**src/rtl/rmon_counter_update.sv**
```systemverilog
// rmon_counter_update
// Port-A read-modify-write engine for the RMON statistics RAM. After reset it
// zero-fills every counter. It then serves TX/RX increment requests with
// round-robin arbitration. Each update takes four cycles:
// grant -> read -> capture sum -> write.
// All outputs are registered. They are loaded on the edge that enters the state
// they belong to, so the READ address and acknowledge are visible one cycle
// after the grant, and the write one cycle after the sum is formed.
module rmon_counter_update #(
    parameter int ADDR_WIDTH = 6,
    parameter int DATA_WIDTH = 32,
    parameter int INC_WIDTH  = 16
) (
    input  logic                  Clk,
    input  logic                  Reset,
    input  logic                  Reg_apply_0,
    input  logic [ADDR_WIDTH-1:0] Reg_addr_0,
    input  logic [INC_WIDTH-1:0]  Reg_data_0,
    output logic                  Reg_next_0,
    input  logic                  Reg_apply_1,
    input  logic [ADDR_WIDTH-1:0] Reg_addr_1,
    input  logic [INC_WIDTH-1:0]  Reg_data_1,
    output logic                  Reg_next_1,
    output logic [ADDR_WIDTH-1:0] Addra,
    output logic [DATA_WIDTH-1:0] Dina,
    output logic                  Wea,
    input  logic [DATA_WIDTH-1:0] Douta,
    output logic                  Init_done
);

    typedef enum logic [2:0] {
        ST_INIT,
        ST_IDLE,
        ST_READ,
        ST_WAIT,
        ST_WRITE
    } state_t;

    state_t                  state_reg, state_next;
    logic [ADDR_WIDTH-1:0]   init_cnt_reg, init_cnt_next;
    logic                    ptr_reg, ptr_next;
    logic [ADDR_WIDTH-1:0]   addr_reg, addr_next;
    logic [INC_WIDTH-1:0]    inc_reg, inc_next;
    logic [ADDR_WIDTH-1:0]   addra_reg, addra_next;
    logic [DATA_WIDTH-1:0]   dina_reg, dina_next;
    logic                    wea_reg, wea_next;
    logic [1:0]              ack_reg, ack_next;
    logic                    init_done_reg, init_done_next;
    logic                    sel;

    // Channel requests gathered into vectors so one arbiter serves both.
    logic [1:0]              req;
    logic [ADDR_WIDTH-1:0]   ch_addr [2];
    logic [INC_WIDTH-1:0]    ch_inc  [2];

    assign req        = {Reg_apply_1, Reg_apply_0};
    assign ch_addr[0] = Reg_addr_0;
    assign ch_addr[1] = Reg_addr_1;
    assign ch_inc[0]  = Reg_data_0;
    assign ch_inc[1]  = Reg_data_1;

    assign Addra      = addra_reg;
    assign Dina       = dina_reg;
    assign Wea        = wea_reg;
    assign Reg_next_0 = ack_reg[0];
    assign Reg_next_1 = ack_reg[1];
    assign Init_done  = init_done_reg;

    // Next-state, arbitration and next-output logic.
    always_comb begin
        state_next     = state_reg;
        init_cnt_next  = init_cnt_reg;
        ptr_next       = ptr_reg;
        addr_next      = addr_reg;
        inc_next       = inc_reg;
        addra_next     = addra_reg;
        dina_next      = dina_reg;
        wea_next       = 1'b0;
        ack_next       = 2'b00;
        init_done_next = init_done_reg;
        sel            = 1'b0;

        case (state_reg)
            ST_INIT: begin
                wea_next      = 1'b1;
                dina_next     = '0;
                addra_next    = init_cnt_reg;
                init_cnt_next = init_cnt_reg + 1'b1;
                if (init_cnt_reg == {ADDR_WIDTH{1'b1}}) begin
                    state_next = ST_IDLE;
                end
            end
            ST_IDLE: begin
                init_done_next = 1'b1;
                if (req != 2'b00) begin
                    // The pointer only moves when there is a real contention.
                    if (req == 2'b11) begin
                        sel      = ptr_reg;
                        ptr_next = ~ptr_reg;
                    end else begin
                        sel = req[1];
                    end
                    addr_next     = ch_addr[sel];
                    inc_next      = ch_inc[sel];
                    addra_next    = ch_addr[sel];
                    ack_next[sel] = 1'b1;
                    state_next    = ST_READ;
                end
            end
            ST_READ: begin
                state_next = ST_WAIT;
            end
            ST_WAIT: begin
                // Douta now holds the counter addressed during READ.
                dina_next  = Douta + DATA_WIDTH'(inc_reg);
                addra_next = addr_reg;
                wea_next   = 1'b1;
                state_next = ST_WRITE;
            end
            ST_WRITE: begin
                state_next = ST_IDLE;
            end
            default: begin
                state_next = ST_INIT;
            end
        endcase
    end

    // State and output registers; reset discards any in-flight update.
    always_ff @(posedge Clk or posedge Reset) begin
        if (Reset) begin
            state_reg     <= ST_INIT;
            init_cnt_reg  <= '0;
            ptr_reg       <= 1'b0;
            addr_reg      <= '0;
            inc_reg       <= '0;
            addra_reg     <= '0;
            dina_reg      <= '0;
            wea_reg       <= 1'b0;
            ack_reg       <= 2'b00;
            init_done_reg <= 1'b0;
        end else begin
            state_reg     <= state_next;
            init_cnt_reg  <= init_cnt_next;
            ptr_reg       <= ptr_next;
            addr_reg      <= addr_next;
            inc_reg       <= inc_next;
            addra_reg     <= addra_next;
            dina_reg      <= dina_next;
            wea_reg       <= wea_next;
            ack_reg       <= ack_next;
            init_done_reg <= init_done_next;
        end
    end

endmodule

```
**config.mk**
```make
export PLATFORM = ihp-sg13g2
export DESIGN_NAME = rmon_counter_update
export DESIGN_NICKNAME = d
export VERILOG_FILES = /design/src/rtl/rmon_counter_update.sv
export SDC_FILE = /design/constraint.sdc
export NUM_CORES = 1
export LEC_CHECK = 0
export BUFFER_PORTS_ARGS = -buffer_cell sg13g2_buf_2
export CORE_AREA = 20 20 159 162
export DETAILED_ROUTE_END_ITERATION = 12
export DIE_AREA = 0 0 179 182
export GPL_ROUTABILITY_DRIVEN = 0
export RECOVER_POWER = 50
export SLEW_MARGIN = 25
export SYNTH_ARGS = -nofsm -noshare
export SYNTH_HDL_FRONTEND = slang
export SYNTH_SLANG_ARGS = --single-unit
```
**constraint.sdc**
```tcl
create_clock -name Clk -period 2.2 [get_ports Clk]
set_input_delay 0.33 -clock Clk [delete_from_list [all_inputs] [get_ports Clk]]
set_output_delay 0.33 -clock Clk [all_outputs]
set_load 0.02 [all_outputs]
```
==> run metrics, run 1 <==
cell area after placement=approximately 9000 µm²; aggregate global routing overflow=0; shortest clock period the worst path allows after layout=1930 ps; die boundary height=182 µm; diode insertion count for antenna repair=0; run status=finished, violations left; Arrival @ worst endpoint=2090 ps; flip-flop count of the largest register after layout=32; top cell types by occurrence after synthesis=sg13g2_dfrbpq_1 (74), sg13g2_nand2_1 (57), sg13g2_a21oi_1 (49), sg13g2_o21ai_1 (44), sg13g2_nor2_1 (40); routed via count=about 3800; most frequent cell after synthesis=sg13g2_dfrbpq_1; element type at the critical path end=flip-flop; sequential area share after synthesis=46.8%; core utilization of the finished layout=51.0%; final instance area=9630 µm²; biggest area consumer among synthesized cells=sg13g2_dfrbpq_1; vias per cell=5.95; layout-stage area growth over the synthesis result=24.3%; NumNets Final=721; startpoint types=flip-flop; first-pass GRT wire length=26.7 mm; count of standard-cell rows=36; top achievable clock speed=518 MHz; critical path data required time=2360 ps; final HPWL from detailed placement=13.7 mm; number of hold violations in the final report=0; hold-fix buffer count after cts=0; Crit Path Max Fanout=7; launching point of the worst reg2reg path=inc_reg[0]; synthesized net count=566; largest net degree at the start of global routing=17; Port-buffer cells=about 120; library cell used as clock root buffer=sg13g2_buf_8; share of the cycle needed by the critical path after routing=approximately 90%; synthesized area divided by synthesized cell count=15.9 µm²; MaxCap Viol Count=0; fraction of layout cells with a size suffix above 1=19.5%; failing checks=max-fanout violations; worst supply voltage drop on vdd=between 0.008 and 0.009 V; average detailed-routed wire length per instance=between 20 and 30 µm; Post-CTS Setup Inserts=0; TritonCTS clock tree=done; #FFs+latches synth=74; number of global-route vias before repair=between 4000 and 5000; Hold Path Class=input port to flip-flop; number of H-tree levels=4; Clk pin slew, worst setup/hold paths=30 ps; number of well taps=0; TritonCTS Buffers=17; remaining antenna violation count=0; antenna violations before repair=0; power per cell area=671 nW/µm²; Critical Setup Path Class=flip-flop to flip-flop; first drt pass iteration count=4; buffer levels on the longest clock path=2; synth unique cells=34; slew at the pin closest to its max-slew limit=323 ps; total of endpoints with negative setup slack in the final report=0; final slew viol count=0; sink count of the clock tree=74; Post-Synthesis Cell Area=7750 µm²; Max transition margin=around 87%; area of the die=approximately 33000 µm²; drt drc=0; number of max-fanout violations in the final report=1; RSZ-0062 raised after global routing=no; launch point of the worst hold path=Douta[28]; Starting Density=between 40% and 50%; total of cells resized after clock tree synthesis=0; cell types occupying the most area after synthesis=sg13g2_dfrbpq_1 (47%), sg13g2_a21oi_1 (5.7%), sg13g2_xnor2_1 (5.6%); Setup TNS=0 ps; Synth warnings=1; core footprint=18900 µm²; DIE WIDTH=approximately 180 µm; synthesized instance count=486; setup skew after layout=5.83 ps; total routed wirelength=16.7 mm; most common flop cell mapped by yosys=sg13g2_dfrbpq_1; launch point of the worst path=inc_reg[0]; overall global routing resource usage=7.19%; setup slack on the worst flop-to-flop path=270 ps; P_leak=630 nW; proportion of netlist area held by the largest area contributor=46.8%; Ports=between 100 and 150; starting DRC count in detailed routing=164; Worst-Skew Late Latency=290 ps
cell usage in the layout, fill, tap and decap left out, drive strengths merged, types with 7 or more instances in the layout:
master  netlist  routed
buf          24     177
dfrbpq       74      74
nand2        59      59
a21oi        50      50
o21ai        44      44
nor2         41      41
xnor2        30      30
and2         24      24
inv          17      23
nand3        22      22
mux2         21      21
xor2         19      19
nor2b        11      11
nand4         8       8
nand2b        7       7
a22oi         7       7
worst max-delay path, cell delays in order (launching register included):
cell,delay [ps]
sg13g2_dfrbpq_1,230
sg13g2_a21oi_2,70
sg13g2_o21ai_1,190
sg13g2_a221oi_1,180
sg13g2_nor4_2,240
sg13g2_o21ai_1,150
sg13g2_o21ai_1,150
sg13g2_buf_1,220
sg13g2_nand4_1,160
sg13g2_xor2_1,130
sg13g2_o21ai_1,90
layout make-up:
class,instances,area [µm²]
flip-flops and latches,74,3630
clock buffers,17,749
multi-input cells,371,3780
repair buffers,160,1340
inverters,17,92.5
clock inverters,6,32.7
fillers,1128,9250
power breakdown:
part	internal (mW)	total, mW	switching (mW)
sequential	2.66	2.93	0.276
combinational	0.845	1.97	1.13
clock	1.09	1.56	0.466
final timing paths:
path                                   end  cells after the start
setup / recovery                  Dina[26]                     10
hold / removal                    Dina[28]                      3
setup reg to reg                  Dina[26]                     10
hold reg to reg                   Dina[11]                      2
max in group asynchronous         Dina[11]                      4
min in group asynchronous  init_cnt_reg[3]                      3
metrics by stage:
| step | power [mW] | cells | setup slack [ps] | hold WS (ps) |
|---|---|---|---|---|
| 3_3_place_gp | 4.93 | 622 | 108 | 270 |
| 6_report | 6.47 | 645 | 270 | 249 |
| 3_5_place_dp | 4.98 | 622 | 54.2 | 276 |
| 2_1_floorplan | 4.36 | 486 | 374 | 258 |
| 4_1_cts | 6.56 | 645 | 231 | 233 |
| 5_1_grt | 6.86 | 645 | 65.5 | 243 |
cells by family (layout without fill, tap and decap cells):
group / count (synthesis) / count (layout) / share of synthesized area [%]
AOI/OAI and AO/OA: 105 / 105 / 12.8
xor gates and xnor gates: 49 / 49 / 9.18
buffers and inverters: 41 / 200 / 4.33
DFF: 74 / 74 / 46.8
muxes: 21 / 21 / 4.92
and+or+nand+nor: 196 / 196 / 22.0
per-layer routing:
metal   track usage [%]  part of all wire [%]  vias up  wire length, µm
Metal5                0                     0        -                0
Metal4            0.109                   2.8        0              471
Metal3             10.8                    42       73             7000
Metal2             18.6                    55     1740             9230
Metal1                -                     -     2024                -
No activity file was read; power rests on OpenSTA's default activity.
==> run 2, diff against run 1 <==
--- a/config.mk
+++ b/config.mk
@@ -6,9 +6,9 @@
 export NUM_CORES = 1
 export LEC_CHECK = 0
 export BUFFER_PORTS_ARGS = -buffer_cell sg13g2_buf_2
-export CORE_AREA = 20 20 159 162
+export CORE_AREA = 18 18 157 160
 export DETAILED_ROUTE_END_ITERATION = 12
-export DIE_AREA = 0 0 179 182
+export DIE_AREA = 0 0 175 178
 export GPL_ROUTABILITY_DRIVEN = 0
 export RECOVER_POWER = 50
 export SLEW_MARGIN = 25
==> constraint.sdc (replaced) <==
create_clock -name Clk -period 2.2 [get_ports Clk]
set_input_delay 0.11 -clock Clk [delete_from_list [all_inputs] [get_ports Clk]]
set_output_delay 0.11 -clock Clk [all_outputs]
set_load 0.02 [all_outputs]
==> run 2 against run 1 <==
  * Register-to-register slack got worse by 30 ps
  * The flow still finishes with violations (max-fanout violations)
  * Hold slack got worse by 230 ps
  * Sequential share of layout area rose by 0.29 points
  * Critical path depth did not move
  * Design area fell by 0.77%
  * Largest power group unchanged
  * Routed wire length fell by 1.3%
  * Flip-flop and latch count did not move
  * Clock power barely moved
  * Cell count fell by 0.78%
  * Combinational power fell by 3%
  * Global-route usage rose by 0.097 points
  * Fmax fell by 1.3%
==> run metrics, run 2 (synthesized netlist as in run 1, its figures left out) <==
final HPWL from detailed placement=13.4 mm (was 13.7 mm); launch point of the worst hold path=Reg_apply_0 (was Douta[28]); Port-buffer cells=121 (unchanged); Ports=122 (unchanged); Hold Path Class=input port to flip-flop (unchanged); most frequent standard cell in the layout excluding fill and tap cells=sg13g2_buf_2 (unchanged); sink count of the clock tree=74 (unchanged); Metal4 routed wirelength=200 µm (was 471 µm); drt drc=0 (unchanged); setup slack on the worst flop-to-flop path=240 ps (was 270 ps); number of H-tree levels=4 (unchanged); Post-CTS Setup Inserts=0 (unchanged); aggregate global routing overflow=0 (unchanged); number of well taps=0 (unchanged); Clk pin slew, worst setup/hold paths=30 ps (about the same); launch point of the worst path=inc_reg[0] (unchanged); TritonCTS clock tree=done (unchanged); delay contributed by the slowest stage of the critical path=240 ps (about the same); total routed wirelength=16.5 mm (was 16.7 mm); Clock Power Share=24.2% (was 24.1%); library cell used as clock root buffer=sg13g2_buf_8 (unchanged); total of endpoints with negative setup slack in the final report=0 (unchanged); Starting Density=39.9% (was 41.0%); diode insertion count for antenna repair=0 (unchanged); crit-path cells=a21oi_2, o21ai_1, a221oi_1, nor4_2, o21ai_1, o21ai_1, buf_1, nand4_1, xor2_1, o21ai_1 (unchanged); share of the cycle needed by the critical path after routing=88.9% (was 87.7%); Slowest cell on crit path=sg13g2_nor4_2 (unchanged); total of cells resized after clock tree synthesis=0 (unchanged); most repeated library cell on the critical path=sg13g2_o21ai_1 (unchanged); starting DRC count in detailed routing=176 (was 164); layout-stage area growth over the synthesis result=23.4% (was 24.3%); category of cells accounting for the largest share of critical-path delay=compound AO/OA/AOI/OAI gates (unchanged); setup skew after layout=6.61 ps (was 5.83 ps); Metal2 layer wirelength in the final routing=9.49 mm (was 9.23 mm); post-route non-filler standard cell count=640 (was 645); power per cell area=670 nW/µm² (was 671 nW/µm²); die boundary height=178 µm (was 182 µm); area of the die=31200 µm² (was 32600 µm²); run status=finished, violations left (unchanged); hold-fix buffer count after cts=0 (unchanged); Max transition margin=84.2% (was 87.1%); final slew viol count=0 (unchanged); amount of wire on Metal3 after detailed routing=6.80 mm (was 7.00 mm); antenna violations before repair=0 (unchanged); worst hold endpoint=ptr_reg (was Dina[28]); flip-flop count of the largest register after layout=32 (unchanged); element type at the critical path end=flip-flop (unchanged); TritonCTS Buffers=17 (unchanged); slew at the pin closest to its max-slew limit=396 ps (was 323 ps); MaxCap Viol Count=0 (unchanged); number of hold violations in the final report=0 (unchanged); Worst-Skew Late Latency=290 ps (about the same); core utilization of the finished layout=49.2% (was 51.0%); remaining antenna violation count=0 (unchanged); P_leak=667 nW (was 630 nW); capture instance of the worst register-to-register path=Dina[26] (unchanged); NumNets Final=716 (was 721); launching point of the worst reg2reg path=inc_reg[0] (unchanged); first drt pass iteration count=4 (unchanged); Setup TNS=0 ps (unchanged); vias per cell=5.81 (was 5.95); largest net degree at the start of global routing=17 (unchanged); buffer levels on the longest clock path=2 (unchanged); shortest clock period the worst path allows after layout=1960 ps (was 1930 ps); failing checks=max-fanout violations (unchanged); average detailed-routed wire length per instance=25.8 µm (was 25.9 µm); top library cells by usage in the layout, fill and taps aside=sg13g2_buf_2 (80), sg13g2_buf_1 (75), sg13g2_dfrbpq_1 (74) (was sg13g2_buf_2 (101), sg13g2_dfrbpq_1 (74), sg13g2_buf_1 (59)); count of standard-cell rows=37 (was 36); first-pass GRT wire length=25.7 mm (was 26.7 mm); routed via count=3718 (was 3837); RSZ-0062 raised after global routing=no (unchanged); internal power=4.56 mW (was 4.59 mW); Bufs and invs on worst path=1 (unchanged); startpoint types=flip-flop (unchanged); DIE WIDTH=175 µm (was 179 µm); top achievable clock speed=511 MHz (was 518 MHz); worst supply voltage drop on vdd=0.00996 V (was 0.00825 V); number of cells on the worst reg-to-reg path=10 (unchanged); switching power as a share of total power=28.8% (was 28.9%); Critical Setup Path Class=flip-flop to flip-flop (unchanged); overall global routing resource usage=7.29% (was 7.19%); number of global-route vias before repair=3886 (was 4097); switching power=1.85 mW (was 1.87 mW); critical path data required time=2370 ps (was 2360 ps); Flop pwr share=45.8% (was 45.3%); logic gate share of total power=30.0% (was 30.5%); number of max-fanout violations in the final report=1 (unchanged); core footprint=19400 µm² (was 18900 µm²); Crit Path Max Fanout=7 (unchanged); Arrival @ worst endpoint=2120 ps (was 2090 ps); placed cell count=617 (was 622); fraction of layout cells with a size suffix above 1=16.4% (was 19.5%); number of fill cells=1163 (was 1128); worst hold path cell count=3 (unchanged)
run 2: cell count changes in the layout (fill, tap and decap cells not counted), sizes merged:
cell | before | now
buf | 177 | 172
run 2: tightest hold or removal path, cell delays in order:
cell            delay (ps)
sg13g2_buf_2            70
sg13g2_nand4_1          50
sg13g2_xnor2_1          50
run 2: worst max path at each step:
stage               endpoint  cells past startpoint
CTS                 Dina[30]                     10
global placement    Dina[23]                     10
finish              Dina[26]                     10
global route        Dina[26]                     10
detailed placement  Dina[30]                     10
floorplan           Addra[0]                      1
run 2: cell type report:
type	instances	area, µm²	share of cell area, %
multi-input cells	371	3780	39.6
flip-flops and latches	74	3630	37.9
repair buffers	155	1270	13.3
clock buffers	17	749	7.84
inverters	17	92.5	0.968
clock inverters	6	32.7	0.342
run 2: per-stage QoR:
stage | hold WS, ps | instance area [µm²] | power [mW] | setup WS [ps]
after floorplan | 227 | 7750 | 4.36 | 594
after global placement | 270 | 8850 | 4.90 | 292
after detailed placement | 274 | 8850 | 4.95 | 239
after CTS | 8.30 | 9630 | 6.54 | 246
after global routing | 8.79 | 9550 | 6.79 | 64.2
final | 21.2 | 9550 | 6.40 | 244
run 2: per-layer routing:
layer	part of all wire [%]	global-route usage, %
Metal5	0	0
Metal2	58	19.4
Metal3	41	10.9
Metal4	1.2	0
run 2: power groups by stage:
stage | clock (mW) | combinational [mW] | sequential [mW]
2_1_floorplan | 0 | 1.32 | 3.04
3_3_place_gp | 0 | 1.96 | 2.94
3_5_place_dp | 0 | 2.00 | 2.95
4_1_cts | 1.58 | 2.01 | 2.94
5_1_grt | 1.64 | 2.15 | 2.99
6_report | 1.55 | 1.92 | 2.93
==> run 3, diff against run 2 <==
--- a/config.mk
+++ b/config.mk
@@ -10,6 +10,7 @@
 export DETAILED_ROUTE_END_ITERATION = 12
 export DIE_AREA = 0 0 175 178
 export GPL_ROUTABILITY_DRIVEN = 0
+export PLACE_DENSITY = 0.63
 export RECOVER_POWER = 50
 export SLEW_MARGIN = 25
 export SYNTH_ARGS = -nofsm -noshare
==> run 3 against run 2 <==
  * The run still ends with max-fanout violations unresolved
  * Critical path type unchanged
  * Total power up 0.39%
  * Register-to-register slack worse by 40 ps
  * Worst setup slack worse by 38 ps
  * Critical path depth is the same
  * Largest cell class unchanged
  * Largest power group unchanged
  * Combinational power barely moved
  * First-iteration DRC count decreased by 2.8%
  * Die area did not move
==> run metrics, run 3 (synthesized netlist as in run 1, its figures left out) <==
area of the die=31200 µm² (unchanged); sink count of the clock tree=74 (unchanged); MaxCap Viol Count=0 (unchanged); TritonCTS Buffers=17 (unchanged); critical path data required time=2370 ps (about the same); buffer levels on the longest clock path=2 (unchanged); Clk pin slew, worst setup/hold paths=30 ps (about the same); crit-path cells=a21oi_2, o21ai_1, a221oi_1, nor4_2, o21ai_1, o21ai_1, buf_1, nand4_1, xor2_1, o21ai_1 (unchanged); post-route non-filler standard cell count=642 (was 640); number of max-fanout violations in the final report=1 (unchanged); number of H-tree levels=4 (unchanged); Max transition margin=83.0% (was 84.2%); first drt pass iteration count=4 (unchanged); Ports=122 (unchanged); run status=finished, violations left (unchanged); category of cells accounting for the largest share of critical-path delay=compound AO/OA/AOI/OAI gates (unchanged); die boundary height=178 µm (unchanged); library cell used as clock root buffer=sg13g2_buf_8 (unchanged); Worst-Skew Late Latency=300 ps (was 290 ps); top achievable clock speed=501 MHz (was 511 MHz); Slowest cell on crit path=sg13g2_nor4_2 (unchanged); overall global routing resource usage=7.40% (was 7.29%); Critical Setup Path Class=flip-flop to flip-flop (unchanged); setup skew after layout=6.65 ps (was 6.61 ps); layout-stage area growth over the synthesis result=23.7% (was 23.4%); Bufs and invs on worst path=1 (unchanged); starting DRC count in detailed routing=171 (was 176); element type at the critical path end=flip-flop (unchanged); startpoint types=flip-flop (unchanged); TritonCTS clock tree=done (unchanged); antenna violations before repair=0 (unchanged); most frequent standard cell in the layout excluding fill and tap cells=sg13g2_buf_2 (unchanged); fraction of layout cells with a size suffix above 1=17.4% (was 16.4%); total routed wirelength=16.6 mm (was 16.5 mm); final HPWL from detailed placement=13.4 mm (about the same); Metal4 track demand over resource in global routing=0.0742% (was 0%); Arrival @ worst endpoint=2160 ps (was 2120 ps); first-pass GRT wire length=25.9 mm (was 25.7 mm); number of well taps=0 (unchanged); RSZ-0062 raised after global routing=no (unchanged); total of cells resized after clock tree synthesis=0 (unchanged); most congested layer reported by global routing=Metal2 (unchanged); placed cell count=619 (was 617); hold-fix buffer count after cts=0 (unchanged); number of global-route vias before repair=3978 (was 3886); flip-flop count of the largest register after layout=32 (unchanged); NumNets Final=718 (was 716); number of hold violations in the final report=0 (unchanged); aggregate global routing overflow=0 (unchanged); power per cell area=671 nW/µm² (was 670 nW/µm²); Post-CTS Setup Inserts=0 (unchanged); count of standard-cell rows=37 (unchanged); Setup TNS=0 ps (unchanged); most repeated library cell on the critical path=sg13g2_o21ai_1 (unchanged); Port-buffer cells=121 (unchanged); average detailed-routed wire length per instance=25.8 µm (about the same); remaining antenna violation count=0 (unchanged); Starting Density=39.9% (unchanged); diode insertion count for antenna repair=0 (unchanged); delay contributed by the slowest stage of the critical path=250 ps (was 240 ps); total of endpoints with negative setup slack in the final report=0 (unchanged); top library cells by usage in the layout, fill and taps aside=sg13g2_buf_2 (87), sg13g2_dfrbpq_1 (74), sg13g2_buf_1 (70) (was sg13g2_buf_2 (80), sg13g2_buf_1 (75), sg13g2_dfrbpq_1 (74)); global routing Metal3 resource utilization=11.5% (was 10.9%); slew at the pin closest to its max-slew limit=427 ps (was 396 ps); DIE WIDTH=175 µm (unchanged); failing checks=max-fanout violations (unchanged); core footprint=19400 µm² (unchanged); final slew viol count=0 (unchanged); drt drc=0 (unchanged); final instance area=9580 µm² (was 9550 µm²); worst supply voltage drop on vdd=0.0148 V (was 0.00996 V); Metal2 GRT Util=18.9% (was 19.4%); vias per cell=5.91 (was 5.81); cell area after placement=8870 µm² (was 8850 µm²); routed via count=3796 (was 3718); Crit Path Max Fanout=7 (unchanged); shortest clock period the worst path allows after layout=1990 ps (was 1960 ps); P_leak=667 nW (about the same); Hold Path Class=input port to flip-flop (unchanged); largest net degree at the start of global routing=17 (unchanged); share of the cycle needed by the critical path after routing=90.6% (was 88.9%)
[run 3: layout make-up]
cell class / instances / area [µm²]
clock buffers: 17 / 749
clock inverters: 6 / 32.7
fillers: 1158 / 9820
inverters: 17 / 92.5
multi-input cells: 371 / 3780
flip-flops and latches: 74 / 3630
repair buffers: 157 / 1300
[run 3: final timing paths]
check                       startpoint          to  slack (ps)  cells after the start
max in group asynchronous        Reset  inc_reg[0]        1500                      4
min in group asynchronous        Reset    Dina[22]         150                      2
setup / recovery            inc_reg[0]    Dina[26]         210                     10
setup reg to reg            inc_reg[0]    Dina[26]         210                     10
hold reg to reg               Dina[17]    Dina[17]         280                      2
hold / removal             Reg_apply_0     ptr_reg          20                      3
[run 3: layer usage]
metal   routed length [µm]  up-vias
Metal4                 267        0
Metal1                   -     2020
Metal3                7240       51
Metal2                9080     1725
Metal5                   0        -
[run 3: power breakdown]
group / internal (mW) / switching (mW) / total, mW
combinational: 0.820 / 1.12 / 1.95
clock: 1.09 / 0.460 / 1.56
sequential: 2.66 / 0.273 / 2.93
[run 3: per-stage QoR]
stage / setup slack, ps / hold WS (ps) / total power [mW] / util (%)
6_report: 206 / 20.8 / 6.43 / 49.4
5_1_grt: 21.2 / 19.5 / 6.81 / 49.4
4_1_cts: 218 / 9.18 / 6.55 / 49.7
3_5_place_dp: 224 / 276 / 4.97 / 45.7
3_3_place_gp: 277 / 270 / 4.92 / 45.7
2_1_floorplan: 594 / 227 / 4.36 / -
[run 3: worst reg2reg max path: cells and delay by family, from the launching register on]
kind,cells,stage delay [ps]
AND/OR/NAND/NOR,2,420
buffers and inverters,1,220
flip-flops,1,230
AO/OA/AOI/OAI,6,870
XOR/XNOR,1,130
